File: src/rtl/my_seg7_scan_n_if.sv
// my_seg7_scan_n_if: control, data and display signals of the seven-segment scanner
interface my_seg7_scan_n_if #(
    parameter int N = 4
);
    logic           en;
    logic           load;
    logic [4*N-1:0] num;
    logic [N-1:0]   dp_in;
    logic [3:0]     bright;
    logic           lzb;
    logic [6:0]     seg;
    logic           dp;
    logic [N-1:0]   seg_gnd;
    logic           busy;
    logic           frame_start;
    modport master (output en, load, num, dp_in, bright, lzb, input seg, dp, seg_gnd, busy, frame_start);
    modport slave (input en, load, num, dp_in, bright, lzb, output seg, dp, seg_gnd, busy, frame_start);
endinterface

File: src/rtl/my_seg7_scan_n.sv
// my_seg7_scan_n: N-digit multiplexed seven-segment scanner with PWM brightness and double-buffered data
module my_seg7_scan_n #(
    parameter int N       = 4,
    parameter int DWELL_W = 10,
    parameter int BLANK   = 128
) (
    input logic clk,
    input logic rst,
    my_seg7_scan_n_if.slave bus
);
    localparam int DW = (N > 1) ? $clog2(N) : 1;
    localparam int D = 1 << DWELL_W;
    localparam logic [16:0] CNT_ON = 17'(D - BLANK);
    localparam logic [111:0] HEX = {7'h47, 7'h4F, 7'h3D, 7'h4E, 7'h1F, 7'h77, 7'h7B, 7'h7F,
                                    7'h70, 7'h5F, 7'h5B, 7'h33, 7'h79, 7'h6D, 7'h30, 7'h7E};

    logic [DWELL_W-1:0] cnt_q, cnt_d;
    logic [DW-1:0]      d_q, d_d;
    logic [4*N-1:0]     disp_num_q, pend_num_q;
    logic [N-1:0]       disp_dp_q, pend_dp_q;
    logic               busy_q;
    logic [6:0]         seg_q, seg_d;
    logic               dp_q, dp_d;
    logic [N-1:0]       gnd_q, gnd_d;
    logic               fs_q;
    logic               wrap, boundary, on, run, cur_dp, cur_nz;
    logic [3:0]         dig;
    logic [6:0]         hex_idx;
    logic [N-1:0]       nz;
    logic [16:0]        lim_b, lim;

    assign wrap     = &cnt_q;
    assign boundary = wrap && d_q == DW'(N - 1);
    assign cnt_d    = cnt_q + 1'b1;
    assign d_d      = (N == 1 || d_q == DW'(N - 1)) ? '0 : d_q + 1'b1;
    assign lim_b    = (17'(bus.bright) + 17'd1) << (DWELL_W - 4);
    assign lim      = (lim_b < CNT_ON) ? lim_b : CNT_ON;
    assign on       = bus.en && cnt_q != '0 && 17'(cnt_q) < lim;
    assign hex_idx  = 7'(dig) * 7'd7;

    // nz[i] marks that some digit at or above i is nonzero
    always_comb begin
        nz     = '0;
        run    = 1'b0;
        dig    = '0;
        cur_dp = 1'b0;
        cur_nz = 1'b0;
        gnd_d  = '1;
        for (int i = N - 1; i >= 0; i--) begin
            run   = run | (|disp_num_q[4*i +: 4]);
            nz[i] = run;
        end
        for (int i = 0; i < N; i++) begin
            if (d_q == DW'(i)) begin
                dig    = disp_num_q[4*i +: 4];
                cur_dp = disp_dp_q[i];
                cur_nz = nz[i];
            end
            gnd_d[i] = !(bus.en && d_q == DW'(i));
        end
        seg_d = (on && !(bus.lzb && d_q != '0 && !cur_nz)) ? HEX[hex_idx +: 7] : 7'd0;
        dp_d  = on && cur_dp;
    end

    always_ff @(posedge clk) begin
        if (rst) begin
            cnt_q      <= '0;
            d_q        <= '0;
            disp_num_q <= '0;
            disp_dp_q  <= '0;
            pend_num_q <= '0;
            pend_dp_q  <= '0;
            busy_q     <= 1'b0;
            seg_q      <= '0;
            dp_q       <= 1'b0;
            gnd_q      <= '1;
            fs_q       <= 1'b0;
        end else begin
            cnt_q <= cnt_d;
            if (wrap) d_q <= d_d;
            seg_q <= seg_d;
            dp_q  <= dp_d;
            gnd_q <= gnd_d;
            fs_q  <= boundary;
            // a load landing on the boundary bypasses the pending buffer
            if (boundary && (bus.load || busy_q)) begin
                disp_num_q <= bus.load ? bus.num : pend_num_q;
                disp_dp_q  <= bus.load ? bus.dp_in : pend_dp_q;
                busy_q     <= 1'b0;
            end else if (bus.load) begin
                pend_num_q <= bus.num;
                pend_dp_q  <= bus.dp_in;
                busy_q     <= 1'b1;
            end
        end
    end

    assign bus.seg         = seg_q;
    assign bus.dp          = dp_q;
    assign bus.seg_gnd     = gnd_q;
    assign bus.busy        = busy_q;
    assign bus.frame_start = fs_q;
endmodule

File: src/flat_wrapper.sv
// flat-port wrapper written by rule: the top's interface ports become plain ports
module my_seg7_scan_n_flat 
#(
    parameter int N       = 4,
    parameter int DWELL_W = 10,
    parameter int BLANK   = 128
)
  (clk, rst, bus_en, bus_load, bus_num, bus_dp_in, bus_bright, bus_lzb, bus_seg, bus_dp, bus_seg_gnd, bus_busy, bus_frame_start);
  my_seg7_scan_n_if #(.N(N)) bus_i ();
  input logic clk;
  input logic rst;
  input wire logic [$bits(bus_i.en)-1:0] bus_en;
  input wire logic [$bits(bus_i.load)-1:0] bus_load;
  input wire logic [$bits(bus_i.num)-1:0] bus_num;
  input wire logic [$bits(bus_i.dp_in)-1:0] bus_dp_in;
  input wire logic [$bits(bus_i.bright)-1:0] bus_bright;
  input wire logic [$bits(bus_i.lzb)-1:0] bus_lzb;
  output wire logic [$bits(bus_i.seg)-1:0] bus_seg;
  output wire logic [$bits(bus_i.dp)-1:0] bus_dp;
  output wire logic [$bits(bus_i.seg_gnd)-1:0] bus_seg_gnd;
  output wire logic [$bits(bus_i.busy)-1:0] bus_busy;
  output wire logic [$bits(bus_i.frame_start)-1:0] bus_frame_start;
  assign bus_i.en = bus_en;
  assign bus_i.load = bus_load;
  assign bus_i.num = bus_num;
  assign bus_i.dp_in = bus_dp_in;
  assign bus_i.bright = bus_bright;
  assign bus_i.lzb = bus_lzb;
  assign bus_seg = bus_i.seg;
  assign bus_dp = bus_i.dp;
  assign bus_seg_gnd = bus_i.seg_gnd;
  assign bus_busy = bus_i.busy;
  assign bus_frame_start = bus_i.frame_start;
  my_seg7_scan_n #(.N(N), .DWELL_W(DWELL_W), .BLANK(BLANK)) u_core (.clk(clk), .rst(rst), .bus(bus_i));
endmodule
File: config.mk
export PLATFORM = ihp-sg13g2
export DESIGN_NAME = my_seg7_scan_n_flat
export DESIGN_NICKNAME = d
export VERILOG_FILES = /design/src/rtl/my_seg7_scan_n_if.sv /design/src/rtl/my_seg7_scan_n.sv /design/src/flat_wrapper.sv
export SDC_FILE = /design/constraint.sdc
export NUM_CORES = 1
export LEC_CHECK = 0
export BUFFER_PORTS_ARGS = -buffer_cell sg13g2_buf_2
export CAP_MARGIN = 20
export CORE_UTILIZATION = 27
export CTS_BUF_LIST = sg13g2_buf_4 sg13g2_buf_8 sg13g2_buf_16
export DETAILED_ROUTE_END_ITERATION = 8
export HOLD_SLACK_MARGIN = 0.06
export PLACE_DENSITY = 0.5
export SKIP_CTS_REPAIR_TIMING = 1
export SLEW_MARGIN = 30
export SYNTH_ARGS = -nofsm -noshare
export SYNTH_HDL_FRONTEND = slang
export SYNTH_SLANG_ARGS = --single-unit
File: constraint.sdc
create_clock -name clk -period 2.5 [get_ports clk]
set_input_delay 0.5 -clock clk [delete_from_list [all_inputs] [get_ports clk]]
set_output_delay 0.5 -clock clk [all_outputs]
set_load 0.05 [all_outputs]
# Word-level counts from Yosys, hierarchy flattened
# Cells that the tools add are included.
# classes
eq_ne	3
n_reduce_logical	29
mux	16
bitwise_logic	4
mul	1
addsub	3
magnitude_cmp	2
shift	1
# op_table
operator	n
$shiftx A112 B8 Y7 const A	1
$mux W4	5
$lt A10 B17 Y1	1
$lt A17 B10 Y1 const B	1
$mux W17	1
$mux W16	1
$reduce_or A4 Y1	4
$logic_and A1 B1 Y1	12
$add A10 B1 Y10 const B	1
$reduce_and A10 Y1	1
$reduce_bool A10 Y1	1
$mux W1	8
$mul A4 B3 Y7 const B	1
$logic_not A1 Y1	6
$add A4 B1 Y5 const B	1
$eq A2 B2 Y1 const B	2
$reduce_or A2 Y1	2
$or A1 B1 Y1	3
$add A2 B1 Y2 const B	1
$eq A2 B1 Y1 const B	1
$logic_not A2 Y1	1
$mux W2	1
$reduce_bool A2 Y1	1
$logic_or A1 B1 Y1	1
$not A1 Y1	1
# word_totals
elab_cells	70
output_inout_bits	14
regBits	66
in_bits	29

# Depth between registers and ports, before layout
# Gate-level depths: netlist (run 1).
# logic_depth
ltp_word	14
mapped_depth	8
depth_no_buf	5

# Worst setup path after synthesis (run 1)
# OpenSTA, ideal clock, no wires.
# synth_path
path_kind	in2reg
from	input rst
to	register u_core.seg_q[2], in the netlist u_core.bus.seg[2]
required_time_ns	2.359
slack_ns	1.252
setup_time_ns	0.141
arrival_ns	1.107
stages	5
n_path_buf	2
cell_sequence	buf_1 -> nor2b_1 -> nand3_1 -> buf_1 -> nor4_1
# synth_via
elab_chain_cells	1
# synth_lines
item	line_no	source
start, declared	flat_wrapper.sv:11	input logic rst;
$reduce_or A2 Y1 (no source line)	n/a	
end signal, assigned	my_seg7_scan_n.sv:81	seg_q <= seg_d;
end, declared	my_seg7_scan_n.sv:22	logic [6:0] seg_q, seg_d;
# Every way passes these cells.
# A chain may end at the register's enable or synchronous reset.

# Worst setup path after layout (run 1)
# layout_path
from	register u_core.cnt_q[0]
to	register u_core.pend_num_q[5]
# layout_via
elab_chain_cells	3
# layout_lines
item	line_no	source
start, declared	my_seg7_scan_n.sv:17	logic [DWELL_W-1:0] cnt_q, cnt_d;
start signal, assigned	my_seg7_scan_n.sv:79	cnt_q <= cnt_d;
$reduce_and A10 Y1	my_seg7_scan_n.sv:32	assign wrap = &cnt_q;
$logic_and A1 B1 Y1	my_seg7_scan_n.sv:33	assign boundary = wrap && d_q == DW'(N - 1);
$logic_and A1 B1 Y1	my_seg7_scan_n.sv:86	if (boundary && (bus.load || busy_q)) begin
end signal, assigned	my_seg7_scan_n.sv:91	pend_num_q <= bus.num;
end, declared	my_seg7_scan_n.sv:19	logic [4*N-1:0] disp_num_q, pend_num_q;
# Every way passes these cells.

==> results.md, run 1 <==
- Outcome: finished with violations
- Violated checks: fanout limit
- Die width: 189 um
- Cell taking the most area after synthesis: dfrbpq_1
- Slowest stage delay, CP: 250 ps
- Worst-path clk slew: 30 ps
- WP data required: 2670 ps
- CTS Sinks: 66
- Predominant post-synthesis flop cell: dfrbpq_1
- Final setup viols: 0
- Fin. Hold Viols: 0
- DRT Pass-1 Iters: 4
- Number of global-route vias before repair: 2844
- Metal4 wire len: 110 um
- Row cnt: 40
- Max-fanout violation count: 1
- Multi-input logic area: 2810 um^2
- DR top layer: Metal4
- Grt ovf: 0
- Buffers on Ports: 42
- Data arrival, critical path: 1770 ps
- Setup TNS: 0 ps
- Via count: 2641
- First-pass GRT wire length: 17600 um
- CTS tree: done
- Share of layout cells above drive strength 1: 21.2%
- Largest delay share family, worst path: simple AND/OR/NAND/NOR gates
- Tap cells: 0
- FF-to-FF End: u_core.pend_num_q[5]
- DP Cell Count: 464
- P per Cell Area: 373 nW/um^2
- GRT Total Usage: 4.32%
- Largest net degree at the start of global routing: 17
- Relative slew slack: 84.9%
- Mapped Area: 6370 um^2
- Hold slack: 295 ps
- Buf+Inv Stages, Crit Path: 2
- Area fraction of the dominant cell type after synthesis: 50.7%
- Reg2reg start: u_core.cnt_q[0]
- Clk Latency, worst-skew pair: 290 ps
- RePlAce Congestion: 0.471
- Filler Cell Count: 1556
- Die Area: 35600 um^2
- Crit-path slowest cell: and4_1
- Antenna violations before repair: 0
- Netlist cell types: 35
- Mean Syn Cell Area: 18.0 um^2
- Overall Power: 2.96 mW
- End of the critical path: u_core.pend_num_q[5]
- WL/cell: 21.9 um
- Crit-path max FO: 8
- R2R cell count: 7
- RSZ-0062 raised after global routing: false
- # Max-Cap Violations: 0
- Area occupied by registers: 3230 um^2
- Via/cell ratio: 5.34
- Fmax: 0.624 GHz
- Critical path depth in cells: 7
- Worst setup path category: flop to flop
- Layout Cells excl Fill: 495
- Worst-path cell chain: and4_1 > and3_1 > a21o_2 > buf_1 > buf_1 > nand2_1 > a21oi_1
- Clock tree buffer depth: 2
- Io pins: 43
- WL Metal2: 5410 um
- Syn Inst Count: 355
- Leak: 978 nW
- Crit. End Element: flop
- Synth top area cells: dfrbpq_1, nand2_1, mux2_1, a21oi_2, a21oi_1
- Synth Register Bits: 66
- Class of the worst hold path: flop to flop
- Die height: 189 um
- Worst setup path startpoint: u_core.cnt_q[0]
- Top cell by count, worst path: buf_1
- Register area share after synthesis: 50.7%
- Dpl hpwl: 8300 um
- Slew of the pin with the lowest slew margin: 378 ps
- Drt drc: 0
- H-tree Lvls: 4
- Clock root buffer: buf_8
- Antenna diode count: 0
- Min Tclk post-route: 1600 ps
- Initial Util: 27.5%
- Core area: 23200 um^2
- CTS Buf Count: 17
- Post-synthesis to final-layout area growth: 24.6%
- Routed Antenna Nets: 0
- Worst R2R Setup Slack: 900 ps
- Iter 0 DRT Violations: 78
- Tcrit/Tclk final: 64.1%
- Fin nets: 512
- WL Metal3: 5340 um
- Type of origin of the critical path: flop
- Max Slew Vio Count: 0
- Drt total wl: 10900 um
- Synth Warn #: 1
- Clock skew: 5.03 ps
- Maximum VDD drop: 4.84 mV
## routing by layer
metal,vias to the layer above,track usage [%]
Metal5,-,0
Metal4,0,0.0754
Metal2,1175,10.0
Metal1,1453,-
Metal3,13,7.48
## Yosys cell counts (2+ instances only)
library cell	number
buf_1	10
a21oi_1	27
buf_2	4
nand2_1	74
nor4_2	2
o21ai_1	4
nand2b_1	11
nor3_1	2
a21oi_2	20
nor4_1	10
inv_1	6
nand2_2	20
buf_4	3
xor2_1	10
nand3_1	11
buf_8	6
xnor2_1	3
nand3b_1	2
or2_1	2
nor2_1	20
and4_1	2
nor2b_1	3
dfrbpq_1	66
mux4_1	5
and2_1	3
mux2_1	20
## power by group
| part | total, mW | internal, mW | switching [mW] |
|---|---|---|---|
| Clock | 1.38 | 0.973 | 0.405 |
| Sequential | 1.46 | 1.45 | 0.00897 |
| Combinational | 0.122 | 0.0483 | 0.0738 |
## layout by cell type (no fill, tap or decap), types with 11 or more instances in the layout
master and instances:
a21oi_1 27, buf_16 16, nand2_2 20, mux2_1 20
nand2_1 74, buf_2 42, nor2_1 20, inv_1 20
dfrbpq_1 66, tiehi 66, nand2b_1 11, buf_1 25
a21oi_2 20, nand3_1 11
## sequential cells by signal (all words and copies together) (netlist names)
signal,cells
u_core.cnt_q,10
u_core.pend_num_q,16
u_core.disp_dp_q,4
u_core.bus.dp,1
u_core.bus.busy,1
u_core.d_q,2
u_core.bus.seg,7
u_core.disp_num_q,16
u_core.pend_dp_q,4
u_core.bus.frame_start,1
u_core.bus.seg_gnd,4
## kinds of logic after synthesis
family                 Yosys count  share of synthesized area [%]
flip-flops                      66                           50.7
AND/OR/NAND/NOR                167                           22.8
other                            1                          0.114
buffers and inverters           29                           5.12
XOR/XNOR                        13                           2.96
multiplexers                    25                           8.68
AO/OA/AOI/OAI                   54                           9.56
## through the flow
stage               area, um^2  worst slack (ps)  util (%)
floorplan                 6850              1250         -
global placement          7110               890      30.7
detailed placement        7110               900      30.7
CTS                       7940               883      34.3
global route              7940               733      34.3
finish                    7940               897      34.3
## area by class of cell
type / count / share of cell area, %
tie: 66 / 6.03
multi-input combinational: 259 / 35.4
timing repair buffer: 67 / 7.08
clock inverter: 14 / 0.960
clock buffer: 17 / 9.44
sequential: 66 / 40.7
inverter: 6 / 0.411
## worst min-delay path by stage
stage,startpoint,end,cells past startpoint
after global routing,u_core.pend_num_q[3],u_core.pend_num_q[3],2
after floorplan,u_core.pend_dp_q[0],u_core.pend_dp_q[0],2
after detailed placement,u_core.d_q[1],u_core.bus.seg_gnd[2],1
after CTS,u_core.pend_num_q[6],u_core.pend_num_q[6],2
after global placement,u_core.d_q[1],u_core.bus.seg_gnd[2],1
final,u_core.d_q[1],u_core.bus.seg_gnd[2],1
## worst register-to-register path: stages (launching register included)
cell,delay [ps]
dfrbpq_1,230
and4_1,250
and3_1,250
a21o_2,190
buf_1,180
buf_1,210
nand2_1,90
a21oi_1,80
No activity file was read; power rests on OpenSTA's default activity.
==> inputs of run 2 (changes only) <==
--- a/config.mk
+++ b/config.mk
@@ -11,7 +11,7 @@
 export CTS_BUF_LIST = sg13g2_buf_4 sg13g2_buf_8 sg13g2_buf_16
 export DETAILED_ROUTE_END_ITERATION = 8
 export HOLD_SLACK_MARGIN = 0.06
-export PLACE_DENSITY = 0.5
+export PLACE_DENSITY = 0.52
 export SKIP_CTS_REPAIR_TIMING = 1
 export SLEW_MARGIN = 30
 export SYNTH_ARGS = -nofsm -noshare
==> constraint.sdc (replaced) <==
create_clock -name clk -period 1.4 [get_ports clk]
set_input_delay 0.28 -clock clk [delete_from_list [all_inputs] [get_ports clk]]
set_output_delay 0.28 -clock clk [all_outputs]
set_load 0.05 [all_outputs]
==> results.md, run 2 (synthesis gave the netlist of run 1 again) <==
- Row cnt: 40
- Fmax: 0.824 GHz
- Max Slew Vio Count: 0
- Via count: 2612
- End of the critical path: u_core.pend_dp_q[3]
- Iter 0 DRT Violations: 106
- Worst-path clk slew: 30 ps
- RePlAce Congestion: 0.485
- # Max-Cap Violations: 0
- Initial Util: 27.5%
- Antenna diode count: 0
- Hold path start: bus_num[8]
- Sw Ratio: 16.4%
- Relative slew slack: 85.9%
- Seq pwr share: 49.3%
- Fin. Hold Viols: 0
- Antenna violations before repair: 0
- Buf+Inv Stages, Crit Path: 1
- Die height: 189 um
- Tcrit/Tclk final: 86.7%
- Worst R2R Setup Slack: 190 ps
- Clock skew: 5.48 ps
- Critical path depth in cells: 6
- Routed Antenna Nets: 0
- Worst-path cell chain: and4_1 > and3_1 > a21oi_1 > buf_1 > nand2_1 > a21oi_1
- Int Power: 4.43 mW
- Clk pwr share: 46.4%
- FF-to-FF End: u_core.pend_dp_q[3]
- Clk Latency, worst-skew pair: 300 ps
- First-pass GRT wire length: 17800 um
- Number of global-route vias before repair: 2856
- Clock tree buffer depth: 2
- Filler Cell Count: 1507
- Final setup viols: 0
- Via/cell ratio: 5.17
- Leak: 983 nW
- Reg2reg start: u_core.cnt_q[5]
- GRT Total Usage: 4.46%
- Largest registers: u_core.disp_num_q: 16 flops, u_core.pend_num_q: 16 flops, u_core.cnt_q: 10 flops
- Gate power share: 4.3%
- CTS tree: done
- Core area: 23200 um^2
- Largest net degree at the start of global routing: 17
- Worst setup path category: flop to flop
- Crit-path slowest cell: dfrbpq_1
- Buffers on Ports: 42
- Class of the worst hold path: input port to flop
- CTS Buf Count: 17
- Io pins: 43
- Setup TNS: 0 ps
- Grt ovf: 0
- Die width: 189 um
- Crit. End Element: flop
- RSZ-0062 raised after global routing: false
- Min Tclk post-route: 1210 ps
- Worst setup path startpoint: u_core.cnt_q[5]
- Maximum VDD drop: 7.26 mV
- Largest delay share family, worst path: simple AND/OR/NAND/NOR gates
- Tap cells: 0
- Max-fanout violation count: 1
- Top cell by count, worst path: a21oi_1
- Outcome: finished with violations
- Slew of the pin with the lowest slew margin: 355 ps
- Slowest stage delay, CP: 230 ps
- R2R cell count: 6
- Drt drc: 0
- Commonest non-fill, non-tap cells in the layout: nand2_1, tiehi, dfrbpq_1
- Dpl hpwl: 8670 um
- Drt total wl: 10800 um
- Clock root buffer: buf_8
- WP data required: 1570 ps
- Layout Utilization: 34.8%
- Data arrival, critical path: 1390 ps
- H-tree Lvls: 4
- Crit-path max FO: 6
- Commonest non-fill, non-tap cell in the layout: nand2_1
- DRT Pass-1 Iters: 6
- CTS Sinks: 66
- P per Cell Area: 657 nW/um^2
- Die Area: 35600 um^2
- WL/cell: 21.5 um
- Post-synthesis to final-layout area growth: 26.5%
- Violated checks: fanout limit
- Type of origin of the critical path: flop
- Net switching power: 0.870 mW
- Fin nets: 522
- Share of layout cells above drive strength 1: 23.0%
[run 2: cell count changes in the layout (fill, tap and decap cells not counted)]
cell / delta
dfrbpq_1: -1
buf_8: +1
buf_2: +6
dfrbpq_2: +1
buf_4: +3
[run 2: power groups by stage]
stage	Sequential [mW]	Clock, mW	Combinational [mW]
after floorplan	2.66	0	0.130
after global placement	2.63	0	0.228
after detailed placement	2.64	0	0.230
after CTS	2.61	2.51	0.231
after global routing	2.62	2.59	0.256
final	2.61	2.46	0.228
[run 2: final cells by class]
cell class	count	area [um^2]	share of cell area, %
repair buffers	77	684	8.48
clock buffers	17	749	9.29
tie cells	66	479	5.94
flip-flops and latches	66	3240	40.1
multi-input cells	259	2810	34.8
clock inverters	14	76.2	0.945
inverters	6	32.7	0.405
[run 2: worst min-delay path by stage]
stage	to	slack [ps]	depth (start not counted)
floorplan	u_core.pend_dp_q[0]	280	2
global placement	u_core.pend_num_q[3]	290	2
detailed placement	u_core.pend_num_q[12]	290	2
CTS	u_core.pend_num_q[13]	150	3
global route	u_core.pend_dp_q[1]	150	3
finish	u_core.pend_num_q[8]	160	3
[run 2: per-stage QoR]
stage	worst slack, ps	instances	hold WS [ps]	power, mW	instance area (um^2)
floorplan	241	420	277	2.79	6850
global placement	141	474	287	2.86	7240
global route	20.8	505	151	5.46	8060
detailed placement	99.8	474	290	2.87	7240
finish	186	505	164	5.30	8060
CTS	94.2	505	150	5.35	8060
[run 2: per-layer routing]
metal	global-route usage (%)	wire [um]
Metal5	0	0
Metal3	7.45	5160
Metal4	0	103
Metal2	10.7	5590
[run 2: worst min-delay path: stages]
cell     delay, ps
buf_2           60
nand2_1         30
a21oi_1         50
